--- src/rtl/btn_toggle_gen.sv ---
// Debounced push-button edge detector that emits one-cycle toggle requests for a downstream T flip-flop.
// Latency: DEBOUNCE_CYCLES+2 cycles from a stable input to btn_level/t_out; no backpressure (pulse output).
module btn_toggle_gen #(
    parameter int unsigned DEBOUNCE_CYCLES = 4,
    parameter bit          EDGE_SEL        = 1'b0
) (
    input  logic clk,
    input  logic rst,
    input  logic btn_in,
    output logic t_out,
    output logic btn_level,
    output logic busy
);

    typedef enum logic [1:0] {
        IDLE_LO = 2'd0,
        WAIT_HI = 2'd1,
        IDLE_HI = 2'd2,
        WAIT_LO = 2'd3
    } state_t;

    localparam logic [7:0] DEB = 8'(DEBOUNCE_CYCLES);

    state_t     state;
    logic [7:0] cnt;
    logic       s1;
    logic       s2;

    // btn_in is asynchronous: only s1 may sample it, everything else works from s2.
    always_ff @(posedge clk) begin
        if (rst) begin
            s1        <= 1'b0;
            s2        <= 1'b0;
            state     <= IDLE_LO;
            cnt       <= 8'd0;
            btn_level <= 1'b0;
            t_out     <= 1'b0;
        end else begin
            s1    <= btn_in;
            s2    <= s1;
            t_out <= 1'b0;
            case (state)
                IDLE_LO: begin
                    if (s2) begin
                        state <= WAIT_HI;
                        cnt   <= 8'd1;
                    end else begin
                        cnt <= 8'd0;
                    end
                end
                WAIT_HI: begin
                    if (!s2) begin
                        state <= IDLE_LO;
                        cnt   <= 8'd0;
                    end else if (cnt >= DEB) begin
                        state     <= IDLE_HI;
                        btn_level <= 1'b1;
                        cnt       <= 8'd0;
                        t_out     <= !EDGE_SEL;
                    end else begin
                        cnt <= cnt + 8'd1;
                    end
                end
                IDLE_HI: begin
                    if (!s2) begin
                        state <= WAIT_LO;
                        cnt   <= 8'd1;
                    end else begin
                        cnt <= 8'd0;
                    end
                end
                WAIT_LO: begin
                    if (s2) begin
                        state <= IDLE_HI;
                        cnt   <= 8'd0;
                    end else if (cnt >= DEB) begin
                        state     <= IDLE_LO;
                        btn_level <= 1'b0;
                        cnt       <= 8'd0;
                        t_out     <= EDGE_SEL;
                    end else begin
                        cnt <= cnt + 8'd1;
                    end
                end
                default: begin
                    state <= IDLE_LO;
                    cnt   <= 8'd0;
                end
            endcase
        end
    end

    assign busy = (state == WAIT_HI) || (state == WAIT_LO);

endmodule

--- config.mk ---
export PLATFORM = ihp-sg13g2
export DESIGN_NAME = btn_toggle_gen
export DESIGN_NICKNAME = d
export VERILOG_FILES = /design/src/rtl/btn_toggle_gen.sv
export SDC_FILE = /design/constraint.sdc
export NUM_CORES = 1
export LEC_CHECK = 0
export BUFFER_PORTS_ARGS = -buffer_cell sg13g2_buf_2
export CAP_MARGIN = 20
export CELL_PAD_IN_SITES_DETAIL_PLACEMENT = 0
export CELL_PAD_IN_SITES_GLOBAL_PLACEMENT = 2
export CORE_AREA = 18 18 81 84
export CTS_BUF_LIST = sg13g2_buf_8
export CTS_CLUSTER_SIZE = 7
export DETAILED_ROUTE_END_ITERATION = 6
export DIE_AREA = 0 0 99 102
export GPL_ROUTABILITY_DRIVEN = 0
export PLACE_DENSITY = 0.52
export SYNTH_ARGS = -nofsm -noshare
export SYNTH_HDL_FRONTEND = slang
export SYNTH_SLANG_ARGS = --single-unit
--- constraint.sdc ---
create_clock -name clk -period 0.9 [get_ports clk]
set_input_delay 0.045 -clock clk [delete_from_list [all_inputs] [get_ports clk]]
set_output_delay 0.045 -clock clk [all_outputs]
set_load 0.01 [all_outputs]
==> results.py, run 1 <==
metrics = {
    "clock_network": {
        "cts_root_buffer": "buf_8",
        "cts.path.max_buffers": 2,
        "insertion_delay_ns": 0.12,
        "clkSinkCount": 9,
        "htreeDepth": 1,
        "ctsHoldBuffers": 0,
        "tritoncts": "done",
        "cts-resized-gates": 0,
        "cts_buffers": 3,
        "clk_pin_slew_ns": 0.02,
        "post-cts-setup-buffer-count": 0,
    },
    "floorplan": {
        "rows": 17,
        "die_w_um": 99,
        "ioPinCount": 6,
        "core-area_um2": 4010,
        "tap_cells": 0,
        "start_util": 0.1638,
        "die_h_um": 102,
        "dieArea_um2": 10100,
    },
    "pwr": {
        "p_leak_nw": 200.1,
        "power.density_nw_per_um2": 1123,
        "ir_drop_mv": 5.618,
    },
    "setup_path": {
        "path_class": "flip-flop to flip-flop",
        "worst_r2r_endpoint": "cnt[2]",
        "crit_path_end_kind": "flip-flop",
        "worst-r2r-cell-count": 3,
        "slowest_stage": "dfrbpq_1",
        "crit_required_ns": 0.90,
        "cp_cell_sequence": "xnor2_1, nor4_2, and3_1",
        "path_max_fanout": 4,
        "worstPathArrival_ns": 0.73,
        "max_stage_delay_ns": 0.21,
        "rrSetupSlack_ns": 0.17,
        "r2r_start": "state[1]",
        "worstSetupStartpointType": "flip-flop",
    },
    "worst_hold_path": {
        "holdPathStages": 2,
        "worstHoldStart": "btn_in",
        "min_path_type": "input port to flip-flop",
        "min_to": "s1",
    },
    "finish": {
        "fin_nets": 52,
        "final_layout_size_suffix_gt1_frac": 0.1875,
        "multi_input_area_um2": 197.8,
        "fill_cells": 291,
        "synthToLayoutAreaGrowth_pct": 27.35,
        "diodes": 0,
        "seq_area_um2": 440.9,
        "final_cell_area_um2": 836.4,
        "mostFrequentLayoutCells": "dfrbpq_1, tiehi, buf_2",
    },
    "timing": {
        "hold_viol_final": 0,
        "tightest_slew_ns": 0.1484,
        "slew_headroom": 0.9408,
        "drv_fanout": 0,
        "clock_skew_ns": 0.0005777,
        "period_needed_ns": 0.7265,
        "fin_tns_setup_ns": 0,
        "slew_violations": 0,
        "finalSetupViolCount": 0,
        "clock.fmax_ghz": 1.377,
        "grt_setup_unrepaired": "no",
        "period_share": 0.8072,
    },
    "synth": {
        "syn_area_um2": 656.8,
        "syn_inst": 31,
        "synth-seq-cells": 9,
        "synth_seq_area_share": 0.6713,
        "syn_area_per_cell_um2": 21.19,
        "synth_area_leaders": "dfrbpq_1, and2_1, nor4_2, a21oi_1, nor2b_1",
        "synth_area_leader_cell": "dfrbpq_1",
        "synth_cell_type_count": 16,
        "ys_warn_count": 1,
        "synth_top_area_share": 0.6713,
    },
    "route": {
        "ant_nets": 0,
        "vias": 234,
        "drt_drc_violations_left": 0,
        "avgViaCountPerCell": 4.875,
        "drtIter0Drc": 14,
        "dr.pass1.iters": 2,
        "wl_um": 897,
        "wire_per_inst_um": 18.69,
    },
    "run": {
        "maxCapViolCount": 0,
    },
    "global_route": {
        "grt_max_degree": 8,
        "globalRouteOverflowTotal": 0,
        "grt_pass1_vias": 254,
        "antenna_found_initial": 0,
        "grtUsageTotal": 0.01564,
        "grt_pass1_wl_mm": 1.490,
    },
    "run_status": {
        "status": "finished clean",
    },
    "place": {
        "placed_area_um2": 760.2,
        "io_buffers": 5,
    },
}
worst max-delay path by stage:
stage / end / slack [ns] / depth (start not counted) / startpoint
after floorplan: cnt[2] / 0.24 / 3 / state[0]
after global placement: cnt[2] / 0.16 / 3 / state[1]
after detailed placement: btn_level / 0.18 / 3 / state[0]
after CTS: cnt[2] / 0.17 / 3 / state[1]
after global routing: cnt[2] / 0.09 / 3 / state[1]
final: cnt[2] / 0.17 / 3 / state[1]
critical path, delay by kind of cell, from the launching register on:
kind | cells | cell delay [ns]
xor gates and xnor gates | 1 | 0.13
DFF | 1 | 0.21
and+or+nand+nor | 2 | 0.27
kinds of logic after synthesis:
kind of cell | Yosys count | share of synthesized area
flops | 9 | 0.6713
simple gates | 12 | 0.1823
other cells | 1 | 0.01105
buf+inv | 2 | 0.01657
compound gates | 5 | 0.07459
xor+xnor | 2 | 0.04420
where the power goes:
| group | internal (mW) | switching, mW |
|---|---|---|
| registers | 0.554 | 0.00445 |
| logic | 0.0113 | 0.0132 |
| clock network | 0.248 | 0.108 |
| total | 0.814 | 0.126 |
metal layers:
layer   vias up  wire, µm  GRT usage
Metal4        0         0          0
Metal1      136         -          -
Metal2       98       518    0.03902
Metal3        0       378    0.02490
Metal5        -         0          0
cell usage after synthesis:
library cell / n
a21o_1: 1
a21oi_1: 2
and2_1: 3
and3_1: 1
dfrbpq_1: 9
inv_1: 2
nand2_1: 2
nand3_1: 1
nor2_1: 1
nor2b_1: 2
nor3_1: 1
nor4_2: 1
o21ai_1: 2
tiehi: 1
xnor2_1: 1
xor2_1: 1
final cells by class:
cell class | count | area share
tie | 9 | 0.07809
timing repair buffer | 5 | 0.05423
inverter | 2 | 0.01302
sequential | 9 | 0.5271
clock inverter | 1 | 0.006508
multi-input combinational | 19 | 0.2364
clock buffer | 3 | 0.08460
metrics by stage:
step	setup WS (ns)	hold slack, ns	util	cells	total power, mW
final	0.1735	0.07401	0.2086	48	0.9396
after global routing	0.08875	0.07575	0.2086	48	0.9755
after CTS	0.1676	0.06937	0.2086	48	0.9517
after detailed placement	0.1759	0.2020	0.1896	44	0.5878
after global placement	0.1605	0.1989	0.1896	44	0.5880
after floorplan	0.2364	0.09772	-	39	0.5761
flip-flops by register name, indices dropped and copies added (netlist names):
| register | count |
|---|---|
| s1 | 1 |
| state | 2 |
| cnt | 3 |
| t_out | 1 |
| s2 | 1 |
| btn_level | 1 |
Power figures use the tool's default switching activity.
==> run 2, diff against run 1 <==
--- a/config.mk
+++ b/config.mk
@@ -5,6 +5,7 @@
 export SDC_FILE = /design/constraint.sdc
 export NUM_CORES = 1
 export LEC_CHECK = 0
+export ABC_AREA = 1
 export BUFFER_PORTS_ARGS = -buffer_cell sg13g2_buf_2
 export CAP_MARGIN = 20
 export CELL_PAD_IN_SITES_DETAIL_PLACEMENT = 0
@@ -15,7 +16,7 @@
 export DETAILED_ROUTE_END_ITERATION = 6
 export DIE_AREA = 0 0 99 102
 export GPL_ROUTABILITY_DRIVEN = 0
-export PLACE_DENSITY = 0.52
+export PLACE_DENSITY = 0.55
 export SYNTH_ARGS = -nofsm -noshare
 export SYNTH_HDL_FRONTEND = slang
 export SYNTH_SLANG_ARGS = --single-unit
==> constraint.sdc (replaced) <==
create_clock -name clk -period 0.8 [get_ports clk]
set_input_delay 0.04 -clock clk [delete_from_list [all_inputs] [get_ports clk]]
set_output_delay 0.04 -clock clk [all_outputs]
set_load 0.01 [all_outputs]
==> results.py, run 2 <==
metrics = {
    "setup_path": {
        "rrSetupSlack_ns": 0.09,
        "path_class": "flip-flop to flip-flop",
        "worstSetupStartpointType": "flip-flop",
        "r2r_start": "s2",
        "path_max_fanout": 4,
        "crit_path_end_kind": "flip-flop",
        "crit_required_ns": 0.80,
        "worstPathArrival_ns": 0.71,
        "critPathLaunch": "s2",
    },
    "timing": {
        "period_share": 0.8890,
        "clock_skew_ns": 0.001179,
        "slew_headroom": 0.9464,
        "layout_setup_ws_ns": 0.08882,
        "drv_fanout": 0,
        "grt_setup_unrepaired": "no",
        "slew_violations": 0,
        "fin_tns_setup_ns": 0,
        "tightest_slew_ns": 0.1345,
        "finalSetupViolCount": 0,
        "whs_ns": 0.06999,
        "period_needed_ns": 0.7112,
        "clock.fmax_ghz": 1.406,
        "hold_viol_final": 0,
    },
    "route": {
        "vias": 263,
        "wl_metal2_um": 588,
        "wl_metal3_um": 436,
        "wire_per_inst_um": 17.98,
        "wl_mm": 1.025,
        "avgViaCountPerCell": 4.614,
        "drt_drc_violations_left": 0,
        "dr_wl_metal4_um": 0,
        "drtIter0Drc": 23,
        "dr.pass1.iters": 2,
        "ant_nets": 0,
    },
    "synth": {
        "synth_top_area_share": 0.6263,
        "synth_area_leaders": "dfrbpq_1, o21ai_1, nand3_1, nor2b_1, inv_1",
        "syn_area_um2": 704.0,
        "syn_area_per_cell_um2": 18.05,
        "synth_seq_area_share": 0.6263,
        "synthMostInstantiatedCell": "dfrbpq_1",
        "synth_area_leader_cell": "dfrbpq_1",
        "syn_inst": 39,
        "ys_top_cells_by_count": "dfrbpq_1, inv_1, o21ai_1",
        "synth_ff_type": "dfrbpq_1",
        "ys_warn_count": 1,
        "synth_cell_type_count": 16,
        "synth-seq-cells": 9,
    },
    "run_status": {
        "status": "finished clean",
    },
    "global_route": {
        "grtUsageTotal": 0.01971,
        "grtUsagemetal4": 0,
        "use_metal3": 0.03084,
        "grtUsagemetal2": 0.04984,
        "grt_pass1_wl_mm": 1.936,
        "top_usage_layer": "Metal2",
        "antenna_found_initial": 0,
        "globalRouteOverflowTotal": 0,
        "grt_pass1_vias": 313,
        "grt_max_degree": 7,
    },
    "finish": {
        "final_core_util": 0.2253,
        "final_cell_area_um2": 903.6,
        "layout_commonest_cell": "tiehi",
        "layoutNonFillerInstCount": 57,
        "diodes": 0,
        "final_layout_size_suffix_gt1_frac": 0.2632,
        "largest_reg_flops": 3,
        "fin_nets": 61,
        "top_regs": "cnt x3, state x2",
        "synthToLayoutAreaGrowth_pct": 28.35,
        "mostFrequentLayoutCells": "tiehi, dfrbpq_1, inv_1, buf_2, o21ai_1",
        "top_register": "cnt",
    },
    "pwr": {
        "power.internal_mw": 0.9062,
        "total_power_mw": 1.044,
        "combPwrFrac": 0.022,
        "power_switching_mw": 0.1377,
        "power_frac_seq": 0.595,
        "ir_drop_mv": 7.646,
        "clkPwrFrac": 0.383,
        "power.density_nw_per_um2": 1155,
        "p_leak_nw": 196.0,
        "swShare": 0.1319,
    },
    "run": {
        "maxCapViolCount": 0,
    },
    "clock_network": {
        "cts_buffers": 3,
        "htreeDepth": 1,
        "clkSinkCount": 9,
        "ctsHoldBuffers": 0,
        "clk_pin_slew_ns": 0.02,
        "cts_root_buffer": "buf_8",
        "post-cts-setup-buffer-count": 0,
        "tritoncts": "done",
        "cts.path.max_buffers": 2,
        "insertion_delay_ns": 0.12,
    },
    "floorplan": {
        "rows": 17,
        "die_h_um": 102,
        "ioPinCount": 6,
        "dieArea_um2": 10100,
        "core-area_um2": 4010,
        "die_w_um": 99,
        "start_util": 0.1756,
        "tap_cells": 0,
    },
    "worst_hold_path": {
        "min_path_type": "input port to flip-flop",
        "worstHoldStart": "btn_in",
    },
    "place": {
        "io_buffers": 5,
        "place_inst": 53,
        "dpl_worst_slack_ns": 0.08792,
        "post-dp-hpwl_um": 827.2,
        "placed_area_um2": 814.7,
    },
}
run 2: layout make-up:
type / instances / area, µm²
clock buffer: 3 / 70.76
clock inverter: 1 / 5.443
fill: 291 / 3106
inverter: 6 / 36.29
multi-input combinational: 23 / 230.4
sequential: 9 / 442.7
tie: 9 / 65.32
timing repair buffer: 6 / 52.62
run 2: worst max-delay path, stage by stage, from the launching register on:
cell and delay (ns):
dfrbpq_1 0.22, nand3_1 0.14, nand2b_2 0.15, a21oi_2 0.07
run 2: path summary, 6_finish.rpt:
check        cells after the start         to
max                              3  btn_level
min                              2         s1
max reg2reg                      3  btn_level
min reg2reg                      1         s2
run 2: kinds of logic (layout without fill, tap and decap cells):
logic type,count (synthesis),count (layout),share of synthesized area
AOI/OAI and AO/OA,6,6,0.07732
xor gates and xnor gates,2,2,0.04124
buffers and inverters,6,16,0.05155
DFF,9,9,0.6263
other,1,9,0.01031
and+or+nand+nor,15,15,0.1933
run 2: what timing repair did:
| item | 4_1_cts | 5_1_grt |
|---|---|---|
| gates resized for setup | 0 | 3 |
| setup endpoints to repair | 0 | 3 |
| endpoints found under the hold margin | 0 | 0 |
run 2: metal layers:
layer / vias up / part of all wire
Metal1: 160 / -
Metal2: 103 / 0.57
Metal3: 0 / 0.43
Metal4: 0 / 0
Metal5: - / 0
run 2: power by group through the flow:
stage	registers, mW	clock network (mW)	logic [mW]
final	0.621	0.400	0.0228
after global routing	0.621	0.437	0.0273
after CTS	0.621	0.419	0.0223
after detailed placement	0.626	0	0.0223
after global placement	0.626	0	0.0226
after floorplan	0.625	0	0.0133
==> run 3, diff against run 2 <==
--- a/config.mk
+++ b/config.mk
@@ -5,7 +5,6 @@
 export SDC_FILE = /design/constraint.sdc
 export NUM_CORES = 1
 export LEC_CHECK = 0
-export ABC_AREA = 1
 export BUFFER_PORTS_ARGS = -buffer_cell sg13g2_buf_2
 export CAP_MARGIN = 20
 export CELL_PAD_IN_SITES_DETAIL_PLACEMENT = 0
@@ -16,7 +15,8 @@
 export DETAILED_ROUTE_END_ITERATION = 6
 export DIE_AREA = 0 0 99 102
 export GPL_ROUTABILITY_DRIVEN = 0
-export PLACE_DENSITY = 0.55
+export PLACE_DENSITY = 0.52
+export REMOVE_ABC_BUFFERS = 1
 export SYNTH_ARGS = -nofsm -noshare
 export SYNTH_HDL_FRONTEND = slang
 export SYNTH_SLANG_ARGS = --single-unit
==> results.py, run 3 (synthesized netlist as in run 1, its figures left out) <==
metrics = {
    "worst_hold_path": {
        "min_path_type": "input port to flip-flop",
        "worstHoldStart": "btn_in",
    },
    "pwr": {
        "swShare": 0.1345,
        "ir_drop_mv": 5.589,
        "power.density_nw_per_um2": 1210,
        "power_frac_seq": 0.593,
        "clkPwrFrac": 0.378,
        "p_leak_nw": 196.8,
        "power.internal_mw": 0.9175,
        "combPwrFrac": 0.029,
        "total_power_mw": 1.060,
        "power_switching_mw": 0.1426,
    },
    "setup_path": {
        "path_max_fanout": 3,
        "cp_cell_sequence": "xnor2_1, nor4_2, and3_1",
        "crit_path_end_kind": "flip-flop",
        "path_delay_family": "simple AND/OR/NAND/NOR gates",
        "max_stage_delay_ns": 0.19,
        "worstPathArrival_ns": 0.76,
        "worstSetupStartpointType": "flip-flop",
        "critPathLaunch": "state[1]",
        "cp_num_buf_inv": 0,
        "slowest_stage": "dfrbpq_2",
        "crit_required_ns": 0.81,
        "path_class": "flip-flop to flip-flop",
        "r2r_start": "state[1]",
    },
    "floorplan": {
        "die_h_um": 102,
        "die_w_um": 99,
        "ioPinCount": 6,
        "dieArea_um2": 10100,
        "tap_cells": 0,
        "rows": 17,
        "start_util": 0.1638,
        "core-area_um2": 4010,
    },
    "timing": {
        "clock_skew_ns": 0.001616,
        "layout_setup_ws_ns": 0.04900,
        "whs_ns": 0.07091,
        "hold_viol_final": 0,
        "clock.fmax_ghz": 1.332,
        "slew_violations": 0,
        "fin_tns_setup_ns": 0,
        "period_share": 0.9387,
        "grt_setup_unrepaired": "yes",
        "slew_headroom": 0.9443,
        "tightest_slew_ns": 0.1396,
        "drv_fanout": 0,
        "period_needed_ns": 0.7510,
        "finalSetupViolCount": 0,
    },
    "finish": {
        "synthToLayoutAreaGrowth_pct": 33.43,
        "diodes": 0,
        "largest_reg_flops": 3,
        "final_core_util": 0.2186,
        "mostFrequentLayoutCells": "tiehi, dfrbpq_1, buf_2, buf_1",
        "top_regs": "cnt x3, state x2",
        "top_register": "cnt",
        "fin_nets": 57,
        "layout_commonest_cell": "tiehi",
        "final_layout_size_suffix_gt1_frac": 0.2075,
    },
    "route": {
        "vias": 246,
        "wire_per_inst_um": 18.36,
        "dr.pass1.iters": 2,
        "avgViaCountPerCell": 4.642,
        "ant_nets": 0,
        "wl_um": 973,
        "drt_drc_violations_left": 0,
        "drtIter0Drc": 25,
    },
    "place": {
        "dpl_worst_slack_ns": 0.07755,
        "io_buffers": 5,
    },
    "clock_network": {
        "cts.path.max_buffers": 2,
        "cts_buffers": 3,
        "ctsHoldBuffers": 0,
        "htreeDepth": 1,
        "insertion_delay_ns": 0.12,
        "clkSinkCount": 9,
        "tritoncts": "done",
        "clk_pin_slew_ns": 0.03,
        "cts_root_buffer": "buf_8",
    },
    "global_route": {
        "grt_pass1_wl_mm": 1.612,
        "grtUsageTotal": 0.01627,
        "grt_max_degree": 8,
        "grt_pass1_vias": 271,
        "globalRouteOverflowTotal": 0,
        "antenna_found_initial": 0,
    },
    "run": {
        "maxCapViolCount": 0,
    },
    "run_status": {
        "status": "finished clean",
    },
}
[run 3: worst register-to-register path, stage delays in order (launching register included)]
cell,delay (ns)
dfrbpq_2,0.19
xnor2_1,0.13
nor4_2,0.18
and3_1,0.14
[run 3: layout make-up]
type	instances	area [µm²]
multi-input cells	19	197.8
inverters	2	10.89
clock buffers	3	70.76
clock inverters	1	5.443
tie cells	9	65.32
repair buffers	10	81.65
fillers	294	3133
flip-flops and latches	9	444.5
[run 3: path summary, 6_finish.rpt]
path	endpoint	slack, ns	cells after the start
setup / recovery	cnt[2]	0.05	3
hold / removal	s1	0.07	2
setup reg to reg	cnt[2]	0.05	3
hold reg to reg	s2	0.26	1
[run 3: per-stage QoR]
stage,instance area [µm²],cells
after detailed placement,767.5,45
after global placement,767.5,45
after global routing,876.4,53
after CTS,843.7,49
after floorplan,714.9,39
final,876.4,53
[run 3: metal layers]
metal | wire length, µm | GRT usage | vias to the layer above
Metal1 | - | - | 146
Metal2 | 598 | 0.03902 | 100
Metal3 | 375 | 0.02713 | 0
Metal4 | 0 | 0 | 0
Metal5 | 0 | 0 | -
[run 3: power groups by stage]
stage	logic, mW	clock network (mW)	registers (mW)
final	0.0304	0.401	0.629
after global routing	0.0361	0.438	0.630
after CTS	0.0280	0.411	0.628
after detailed placement	0.0280	0	0.633
after global placement	0.0283	0	0.633
after floorplan	0.0148	0	0.633
[run 3: timing repair]
item,4_1_cts,5_1_grt
setup endpoints to repair,0,1
setup buffers,0,4
resized for setup,0,2
